## src/rtl/alu_seq_loader_if.sv

```systemverilog
// Switch/button inputs and LED/status outputs for the sequential ALU loader.
// The master side drives the operand, opcode and load level; the slave is the loader.
interface alu_seq_loader_if #(
    parameter int NB_DATA = 8,
    parameter int NB_OP   = 6
);
    logic [NB_DATA-1:0] i_dato;
    logic [NB_OP-1:0]   i_operation;
    logic               i_load;
    logic [NB_DATA-1:0] o_leds;
    logic [1:0]         o_state;
    logic               o_valid;
    logic               o_carry;
    logic               o_zero;
    logic               o_op_err;

    modport master (
        output i_dato, i_operation, i_load,
        input  o_leds, o_state, o_valid, o_carry, o_zero, o_op_err
    );

    modport slave (
        input  i_dato, i_operation, i_load,
        output o_leds, o_state, o_valid, o_carry, o_zero, o_op_err
    );
endinterface

```

## src/rtl/alu_seq_loader.sv

```systemverilog
// Loads A, B and an opcode on successive button presses, then shows the registered ALU result.
// Result and flags update on the op-load edge; no backpressure, one event per press.
module alu_seq_loader #(
    parameter int NB_DATA = 8,
    parameter int NB_OP   = 6
) (
    input  logic            clk,
    input  logic            i_reset,
    alu_seq_loader_if.slave bus
);
    typedef enum logic [1:0] {
        S_LOAD_A  = 2'b00,
        S_LOAD_B  = 2'b01,
        S_LOAD_OP = 2'b10,
        S_SHOW    = 2'b11
    } state_t;

    localparam logic [NB_OP-1:0] OP_ADD = 6'b100000;
    localparam logic [NB_OP-1:0] OP_SUB = 6'b100010;
    localparam logic [NB_OP-1:0] OP_AND = 6'b100100;
    localparam logic [NB_OP-1:0] OP_OR  = 6'b100101;
    localparam logic [NB_OP-1:0] OP_XOR = 6'b100110;
    localparam logic [NB_OP-1:0] OP_NOR = 6'b100111;
    localparam logic [NB_OP-1:0] OP_SRA = 6'b000011;
    localparam logic [NB_OP-1:0] OP_SRL = 6'b000010;

    localparam logic [32:0] WIDTH_EXT = 33'(NB_DATA);

    state_t             state_q;
    state_t             state_d;
    logic               load_d;
    logic               load_ev;

    logic [NB_DATA-1:0] reg_a;
    logic [NB_DATA-1:0] reg_b;
    logic [NB_OP-1:0]   op_q;
    logic [NB_DATA-1:0] leds_q;
    logic               carry_q;
    logic               zero_q;
    logic               err_q;
    logic               valid_q;

    logic [NB_OP-1:0]   op_sel;
    logic [NB_DATA:0]   sum;
    logic               big_shift;
    logic [NB_DATA-1:0] alu_res;
    logic               alu_cy;
    logic               alu_err;

    // Rising edge of the level button relative to its previous sample.
    assign load_ev = bus.i_load & ~load_d;

    // The ALU follows the live opcode switches while waiting for the op load,
    // and the captured opcode otherwise; its output is only sampled at capture.
    assign op_sel    = (state_q == S_LOAD_OP) ? bus.i_operation : op_q;
    assign sum       = {1'b0, reg_a} + {1'b0, reg_b};
    assign big_shift = (33'(reg_b) >= WIDTH_EXT);

    always_comb begin
        alu_res = '0;
        alu_cy  = 1'b0;
        alu_err = 1'b0;
        case (op_sel)
            OP_ADD: begin
                alu_res = sum[NB_DATA-1:0];
                alu_cy  = sum[NB_DATA];
            end
            OP_SUB: begin
                alu_res = reg_a - reg_b;
                alu_cy  = (reg_a < reg_b);
            end
            OP_AND: alu_res = reg_a & reg_b;
            OP_OR:  alu_res = reg_a | reg_b;
            OP_XOR: alu_res = reg_a ^ reg_b;
            OP_NOR: alu_res = ~(reg_a | reg_b);
            OP_SRA: begin
                if (big_shift) begin
                    alu_res = {NB_DATA{reg_a[NB_DATA-1]}};
                end else begin
                    alu_res = $unsigned($signed(reg_a) >>> reg_b);
                end
            end
            OP_SRL: begin
                if (big_shift) begin
                    alu_res = '0;
                end else begin
                    alu_res = reg_a >> reg_b;
                end
            end
            default: alu_err = 1'b1;
        endcase
    end

    always_comb begin
        state_d = state_q;
        if (load_ev) begin
            case (state_q)
                S_LOAD_A:  state_d = S_LOAD_B;
                S_LOAD_B:  state_d = S_LOAD_OP;
                S_LOAD_OP: state_d = S_SHOW;
                S_SHOW:    state_d = S_LOAD_B;
                default:   state_d = S_LOAD_A;
            endcase
        end
    end

    always_ff @(posedge clk) begin
        if (i_reset) begin
            state_q <= S_LOAD_A;
        end else begin
            state_q <= state_d;
        end
    end

    // load_d resets high so a button held through reset must be released first.
    always_ff @(posedge clk) begin
        if (i_reset) begin
            load_d  <= 1'b1;
            reg_a   <= '0;
            reg_b   <= '0;
            op_q    <= '0;
            leds_q  <= '0;
            carry_q <= 1'b0;
            zero_q  <= 1'b0;
            err_q   <= 1'b0;
            valid_q <= 1'b0;
        end else begin
            load_d <= bus.i_load;
            if (load_ev) begin
                case (state_q)
                    S_LOAD_A: reg_a <= bus.i_dato;
                    S_LOAD_B: reg_b <= bus.i_dato;
                    S_LOAD_OP: begin
                        op_q    <= bus.i_operation;
                        leds_q  <= alu_res;
                        carry_q <= alu_cy;
                        zero_q  <= (alu_res == '0);
                        err_q   <= alu_err;
                        valid_q <= 1'b1;
                    end
                    S_SHOW: begin
                        reg_a   <= bus.i_dato;
                        valid_q <= 1'b0;
                    end
                    default: ;
                endcase
            end
        end
    end

    assign bus.o_leds   = leds_q;
    assign bus.o_state  = state_q;
    assign bus.o_valid  = valid_q;
    assign bus.o_carry  = carry_q;
    assign bus.o_zero   = zero_q;
    assign bus.o_op_err = err_q;

endmodule

```

## src/flat_wrapper.sv

```systemverilog
// flat-port wrapper written by rule: the top's interface ports become plain ports
module alu_seq_loader_flat 
#(
    parameter int NB_DATA = 8,
    parameter int NB_OP   = 6
)
  (clk, i_reset, bus_i_dato, bus_i_operation, bus_i_load, bus_o_leds, bus_o_state, bus_o_valid, bus_o_carry, bus_o_zero, bus_o_op_err);
  alu_seq_loader_if #(.NB_DATA(NB_DATA), .NB_OP(NB_OP)) bus_i ();
  input  logic clk;
  input  logic i_reset;
  input wire logic [$bits(bus_i.i_dato)-1:0] bus_i_dato;
  input wire logic [$bits(bus_i.i_operation)-1:0] bus_i_operation;
  input wire logic [$bits(bus_i.i_load)-1:0] bus_i_load;
  output wire logic [$bits(bus_i.o_leds)-1:0] bus_o_leds;
  output wire logic [$bits(bus_i.o_state)-1:0] bus_o_state;
  output wire logic [$bits(bus_i.o_valid)-1:0] bus_o_valid;
  output wire logic [$bits(bus_i.o_carry)-1:0] bus_o_carry;
  output wire logic [$bits(bus_i.o_zero)-1:0] bus_o_zero;
  output wire logic [$bits(bus_i.o_op_err)-1:0] bus_o_op_err;
  assign bus_i.i_dato = bus_i_dato;
  assign bus_i.i_operation = bus_i_operation;
  assign bus_i.i_load = bus_i_load;
  assign bus_o_leds = bus_i.o_leds;
  assign bus_o_state = bus_i.o_state;
  assign bus_o_valid = bus_i.o_valid;
  assign bus_o_carry = bus_i.o_carry;
  assign bus_o_zero = bus_i.o_zero;
  assign bus_o_op_err = bus_i.o_op_err;
  alu_seq_loader #(.NB_DATA(NB_DATA), .NB_OP(NB_OP)) u_core (.clk(clk), .i_reset(i_reset), .bus(bus_i));
endmodule
```

## config.mk

```make
export PLATFORM = asap7
export DESIGN_NAME = alu_seq_loader_flat
export DESIGN_NICKNAME = d
export VERILOG_FILES = /design/src/rtl/alu_seq_loader_if.sv /design/src/rtl/alu_seq_loader.sv /design/src/flat_wrapper.sv
export SDC_FILE = /design/constraint.sdc
export NUM_CORES = 1
export LEC_CHECK = 0
export BUFFER_PORTS_ARGS = -buffer_cell BUFx2_ASAP7_75t_R
export CAP_MARGIN = 0
export CORE_ASPECT_RATIO = 0.5
export CORE_MARGIN = 1
export CORE_UTILIZATION = 45
export CORNER = TC
export DETAILED_ROUTE_END_ITERATION = 10
export SLEW_MARGIN = 20
export SYNTH_ARGS = -nofsm -noshare
export SYNTH_HDL_FRONTEND = slang
export SYNTH_SLANG_ARGS = --single-unit
```

## constraint.sdc

```tcl
# times in ps, capacitances in fF
create_clock -name clk -period 730 [get_ports clk]
set_input_delay 0 -clock clk [delete_from_list [all_inputs] [get_ports clk]]
set_output_delay 0 -clock clk [all_outputs]
set_load 2 [all_outputs]
```

==> flow_metrics.tcl, run 1 <==
set metrics [dict create \
    final.fill_count 630 \
    cp_slowest_stage_delay_ps 106 \
    avgSynthCellArea_sq_um 0.1162 \
    worstSetupEndpointType "register" \
    drc 0 \
    portBuffers 30 \
    overflow 0 \
    initial_utilization_pct 45.90 \
    maxCapViolCount 0 \
    crit_path_frequent_cell "OR5x1" \
    p_per_area_nw_per_um2 2339 \
    placed_area_sq_um 53.95 \
    finish.net_count 509 \
    fin_crit_sh_pct 76.52 \
    synth.cell_area_sq_um 53.22 \
    crit_slowest_cell "DFFHQNx1" \
    leakage_nw 58.79 \
    grtUsageTotal_pct 9.504 \
    ys_async_sr_fraction_pct 0 \
    tightestPinTransition_ps 200.8 \
    area_delta_synth_final_pct 7.781 \
    critPathTopFamily "simple AND/OR/NAND/NOR gates" \
    dp.cells 504 \
    clock_path_buffers 2 \
    cts_sinks 37 \
    status "finished clean" \
    crit_buf_inv 1 \
    antenna_left 0 \
    crit_fanout 17 \
    die-height_um 9.690 \
    layout-drive-gt1-share_pct 43.38 \
    synth.distinct_cells 43 \
    max_freq_mhz 1790 \
    dieWidth_um 17.38 \
    worstSkewPairLatency_ps 58 \
    worstPathArrival_ps 604 \
    initialDrtViolationCount 156 \
    holdCritPathClass "in2reg" \
    grt_pass1_vias 3937 \
    diodes 0 \
    synthTopCellsByArea "DFFHQNx1 (20%), OA211x2 (11%), NAND2x1 (9.2%)" \
    coreArea_sq_um 115.9 \
    cp.required_ps 776 \
    gp_congestion 0.5920 \
    wl_per_cell_um 2.450 \
    ir_worst_vdd_uv 683.9 \
    vias 4678 \
    cts_tree "done" \
    hpwlAfterDp_um 968.7 \
    grt_pass1_wl_mm 2.077 \
    synth_seq_cells 37 \
    cp_cell_sequence "INVx1 -> FAx1 -> MAJx2 -> MAJx2 -> XNOR2x2 -> AND3x1 -> OR5x1 -> AO211x2 -> OR5x1 -> OR5x1 -> AOI21x1" \
    layout_setup_ws_ps 171.4 \
    setup_viol 0 \
    multiInputGateArea_sq_um 37.27 \
    final_cell_count_no_fill 547 \
    holdWs_ps 4.479 \
    cts_resized 0 \
    pre_cts_ws_ps 178.1 \
    slew_viol_final 0 \
    slew_headroom_pct 37.24 \
    grt_max_degree 34 \
    dieArea_sq_um 168.4 \
    design_area_sq_um 57.36 \
    cts_buffers 5 \
    clk_pin_slew_worst_paths_ps 25 \
    h-tree-depth 2 \
    cts_root_buffer "BUFx4" \
    synth_flop_cell "DFFHQNx1" \
    finalCriticalPeriod_ps 558.6 \
    cp-start-kind "register" \
    detail_route.wirelength_mm 1.340 \
    viasPerCell 8.552 \
    ys_seq_area_share_pct 20.27 \
    syn-instance-count 458 \
    fin_tns_setup_ps 0 \
    cts_setup_buffers 0 \
    synth_area_leader_cell "DFFHQNx1" \
    first_pass_iters 4 \
    grt_setup_unrepaired "false" \
    postSynthNetCount 477 \
    ys_warn_count 1 \
    clock_skew_ps 3.329 \
    hold_violations 0 \
    placement_rows 28 \
    io_pins 31 \
    worstSetupPathType "reg2reg" \
    final-seq-area_sq_um 10.79 \
    yosysTopAreaCellShare_pct 20.27 \
]
## cell usage in the layout, fill, tap and decap left out, drive strengths merged
cell type,Yosys,final
OA21,15,15
AO22,3,3
OA222,2,2
XOR2,4,4
OAI22,2,2
AND2,22,22
NOR3,1,1
OR5,6,6
BUF,42,73
NAND2,56,56
AO221,10,10
OAI21,3,3
AOI22,4,4
INV,42,44
AO222,4,4
AO32,11,11
OA22,3,3
AND3,24,24
OR4,4,4
AO31,2,2
XNOR2,5,5
OR3,14,14
AO33,1,1
AND4,14,14
DFFHQN,37,37
NOR2,13,13
AO21,23,23
AOI221,1,1
OA221,1,1
OR2,7,7
OA31,1,1
AOI211,5,5
FA,2,2
AND5,4,4
AO211,4,4
MAJ,12,12
OA211,52,52
AOI21,2,2
## area by class of cell
type                            instances  area share [%]
Sequential cell                        37           18.81
Timing Repair Buffer                   67           8.566
Inverter                               42           3.305
Tap cell                               56           2.847
Multi-Input combinational cell        337           64.97
Clock buffer                            6           1.246
Clock inverter                          2          0.2542
## worst register-to-register path, stage by stage (launching register included)
cell      delay (ps)
DFFHQNx1         106
INVx1             82
FAx1              64
MAJx2             37
MAJx2             27
XNOR2x2           36
AND3x1            16
OR5x1             50
AO211x2           27
OR5x1             37
OR5x1             50
AOI21x1           14
## through the flow
step / util [%] / power [mW]
finish: 49.47 / 0.1341
global route: 49.47 / 0.1377
CTS: 49.47 / 0.1344
detailed placement: 46.53 / 0.09154
global placement: 46.53 / 0.09166
floorplan: - / 0.08819
## layer usage
| layer | share of wire [%] | routed length [um] | vias to the layer above | GRT usage (%) |
|---|---|---|---|---|
| M1 | - | - | 1758 | - |
| M2 | 43 | 581 | 2577 | 25.61 |
| M3 | 44 | 586 | 316 | 16.41 |
| M4 | 11 | 150 | 25 | 3.011 |
| M5 | 1.3 | 17 | 2 | 1.310 |
| M6 | 0.22 | 3 | 0 | 0 |
| M7 | 0 | 0 | - | 0 |
## cell usage after synthesis, drive strengths merged, types with 5 or more instances
master	n
OA211	52
AND4	14
AO21	23
MAJ	12
AOI211	5
OR2	7
NOR2	13
OR3	14
BUF	42
INV	42
AO32	11
OR5	6
AND3	24
OA21	15
XNOR2	5
DFFHQN	37
AND2	22
NAND2	56
AO221	10
## logic make-up (layout without fill, tap and decap cells)
family                   count (synthesis)  count (layout)  share of synthesized area, %
AO/OA/AOI/OAI                          149             149                         35.26
XOR/XNOR                                 9               9                         2.712
adder cells (fa/ha/maj)                 14              14                         3.726
buffers and inverters                   84             117                         9.699
flip-flops                              37              37                         20.27
AND/OR/NAND/NOR                        165             165                         28.33
## flip-flops by register name, summed over array words and instances, names as in the netlist
signal / count
u_core.bus.o_state: 2
u_core.bus.o_zero: 1
u_core.bus.o_leds: 8
u_core.bus.o_carry: 1
u_core.load_d: 1
u_core.op_q: 6
u_core.bus.o_valid: 1
u_core.reg_b: 8
u_core.bus.o_op_err: 1
u_core.reg_a: 8
## report_power, final
group / switching [mW] / internal (mW) / total (mW)
Clock: 0.0225 / 0.0193 / 0.0418
Sequential: 0.00427 / 0.0612 / 0.0655
Combinational: 0.0128 / 0.0140 / 0.0268
## worst paths after layout
kind / startpoint / endpoint / slack (ps) / depth (start not counted)
worst max-delay path: u_core.reg_b[1] / u_core.bus.o_zero / 171 / 11
worst min-delay path: i_reset / u_core.bus.o_op_err / 4 / 5
worst max register to register: u_core.reg_b[1] / u_core.bus.o_zero / 171 / 11
worst min register to register: u_core.bus.o_op_err / u_core.bus.o_op_err / 58 / 1
## timing repair
| item | 4_1_cts | 5_1_grt |
|---|---|---|
| endpoints found under the setup margin | 0 | 0 |
| hold buffers | 35 | 0 |
| endpoints found under the hold margin | 27 | 0 |
No activity file was read; power rests on OpenSTA's default activity.
==> run 2, diff against run 1 <==
--- a/config.mk
+++ b/config.mk
@@ -5,6 +5,7 @@
 export SDC_FILE = /design/constraint.sdc
 export NUM_CORES = 1
 export LEC_CHECK = 0
+export ABC_AREA = 1
 export BUFFER_PORTS_ARGS = -buffer_cell BUFx2_ASAP7_75t_R
 export CAP_MARGIN = 0
 export CORE_ASPECT_RATIO = 0.5
==> constraint.sdc (replaced) <==
# times in ps, capacitances in fF
create_clock -name clk -period 530 [get_ports clk]
set_input_delay 0 -clock clk [delete_from_list [all_inputs] [get_ports clk]]
set_output_delay 0 -clock clk [all_outputs]
set_load 2 [all_outputs]
==> run 2 against run 1 <==
Via count up 1.6%. Total power up 78%. Routed wire length up 4.0%. Critical endpoint unchanged. Design area up 21%.
==> flow_metrics.tcl, run 2 <==
set metrics [dict create \
    status "finished clean" \
    dieWidth_um 18.79 \
    postSynthNetCount 589 \
    p_per_area_nw_per_um2 3443 \
    layout_commonest_cell "NAND2x1" \
    slew_headroom_pct 41.34 \
    wl_per_cell_um 2.035 \
    crit_path_frequent_cell "NOR2x1" \
    layout-drive-gt1-share_pct 29.92 \
    synth_common_cells "NAND2x1 (96), NOR2x1 (81), INVx1 (71), OA21x2 (38)" \
    hpwlAfterDp_mm 1.109 \
    first_pass_iters 3 \
    grt_setup_unrepaired "false" \
    synth_area_leader_cell "DFFHQNx1" \
    viasPerCell 6.942 \
    ys_warn_count 1 \
    syn-instance-count 570 \
    cp_slowest_stage_delay_ps 86 \
    leakage_nw 66.84 \
    clk_pin_slew_worst_paths_ps 26 \
    slew_viol_final 0 \
    wl_m4_um 91 \
    setup_viol 0 \
    coreArea_sq_um 135.6 \
    cts_root_buffer "BUFx4" \
    synth_seq_cells 37 \
    cp-start-kind "register" \
    initial_utilization_pct 46.79 \
    dr_wl_m3_um 595 \
    min-delay-start "bus_i_operation[5]" \
    clock_path_buffers 2 \
    grt_pass1_vias 4216 \
    area_delta_synth_final_pct 9.583 \
    r2r_start "u_core.bus.o_state[0]" \
    fin_tns_setup_ps 0 \
    yosysMostFrequentCell "NAND2x1" \
    detail_route.wirelength_mm 1.394 \
    crit_fanout 13 \
    antenna_left 0 \
    synth_flop_cell "DFFHQNx1" \
    yosysTopAreaCellShare_pct 17.01 \
    ir_worst_vdd_uv 1217 \
    cp.required_ps 574 \
    io_pins 31 \
    cts_buffers 5 \
    final.fill_count 796 \
    cp-startpoint "u_core.bus.o_state[0]" \
    holdCritPathClass "in2reg" \
    clock_skew_ps 3.323 \
    placement_rows 30 \
    tightestPinTransition_ps 187.7 \
    gp_congestion 0.5708 \
    cts_tree "done" \
    grt_max_degree 28 \
    finalCriticalPeriod_ps 424.1 \
    maxCapViolCount 0 \
    hold_violations 0 \
    finish.net_count 643 \
    grtUsageTotal_pct 8.832 \
    portBuffers 30 \
    crit_slowest_cell "DFFHQNx1" \
    ys_seq_area_share_pct 17.01 \
    synth.distinct_cells 31 \
    cp_cell_sequence "NAND2x2 -> NOR2x1 -> NOR2x1 -> NOR3x1 -> NAND2x1 -> OAI22x1 -> AOI21x1 -> OAI21x1 -> NOR2x1 -> NAND3x1 -> AOI21x1" \
    initialDrtViolationCount 71 \
    worstSkewPairLatency_ps 57 \
    power_mw 0.2393 \
    fin_crit_sh_pct 80.01 \
    final_cell_mix "NAND2x1 (96), NOR2x1 (81), BUFx2 (72)" \
    drc 0 \
    overflow 0 \
    ys_async_sr_fraction_pct 0 \
    cts_sinks 37 \
    synth.cell_area_sq_um 63.44 \
    synthTopCellsByArea "DFFHQNx1 (17%), NAND2x1 (13%), NOR2x1 (11%)" \
    diodes 0 \
    worstSetupPathType "reg2reg" \
    worstSetupEndpointType "register" \
    worstPathArrival_ps 469 \
    max_freq_mhz 2358 \
    cts_setup_buffers 0 \
    dieArea_sq_um 195.4 \
    critPathTopFamily "simple AND/OR/NAND/NOR gates" \
    h-tree-depth 2 \
    grt_pass1_wl_mm 2.171 \
    vias 4755 \
    die-height_um 10.40 \
    wirelength_m2_um 697 \
    crit_buf_inv 0 \
    avgSynthCellArea_sq_um 0.1113 \
]
-- run 2: changes by cell type after synthesis, moves of 31 or more --
cell and delta:
INVx1 +31, AOI21x1 +35, NOR2x1 +68, OA211x2 -40, NAND2x1 +40, OAI21x1 +33
-- run 2: metal layers --
metal	GRT usage (%)	up-vias	part of all wire, %
M4	2.106	8	6.5
M7	0	-	0
M3	15.52	186	43
M6	0	0	0
M2	24.48	2627	50
M5	0.7913	0	0.65
M1	-	1934	-
-- run 2: what timing repair did --
action	4_1_cts	5_1_grt
hold endpoints to repair	30	0
hold buffers	42	0
gates resized for setup	0	0
-- run 2: final timing paths --
kind / to / slack [ps] / cells after the start
hold reg to reg: u_core.bus.o_leds[0] / 66 / 2
setup reg to reg: u_core.bus.o_zero / 106 / 11
setup / recovery: u_core.bus.o_zero / 106 / 11
hold / removal: u_core.op_q[5] / 3 / 4
-- run 2: area by class of cell --
type	instances	area (sq um)	area share [%]
Clock buffer	8	1.356	1.951
Inverter	74	3.353	4.824
Multi-Input combinational cell	430	46.67	67.14
Sequential cell	37	10.79	15.52
Tap cell	60	1.750	2.517
Timing Repair Buffer	76	5.599	8.054
-- run 2: cell families after synthesis --
logic type                 synth area share, %
DFF                                      17.01
adders and majority gates                1.057
buffers and inverters                    9.423
AOI/OAI and AO/OA                        26.75
xor gates and xnor gates                 4.298
and+or+nand+nor                          41.46
-- run 2: worst register-to-register path, stage by stage (launching register included) --
cell	delay, ps
DFFHQNx1	86
NAND2x2	55
NOR2x1	28
NOR2x1	23
NOR3x1	68
NAND2x1	48
OAI22x1	23
AOI21x1	19
OAI21x1	14
NOR2x1	21
NAND3x1	14
AOI21x1	12
-- run 2: metrics by stage --
step                      cell area [sq um]  util (%)  hold slack [ps]  setup WS (ps)  instances
final                                 69.52     51.27            2.964          105.9        685
after global placement                65.10     48.01            28.50          114.2        635
after floorplan                       63.44         -            8.146          165.3        570
after detailed placement              65.10     48.01            28.35          107.6        635
after global routing                  69.52     51.27            1.442          89.28        685
after CTS                             69.52     51.27            1.576          108.1        685
-- run 2: report_power, final --
part	switching [mW]	internal, mW	total [mW]
combinational	0.0410	0.0264	0.0675
clock	0.0312	0.0515	0.0828
sequential	0.00414	0.0849	0.0890
total	0.0764	0.163	0.239
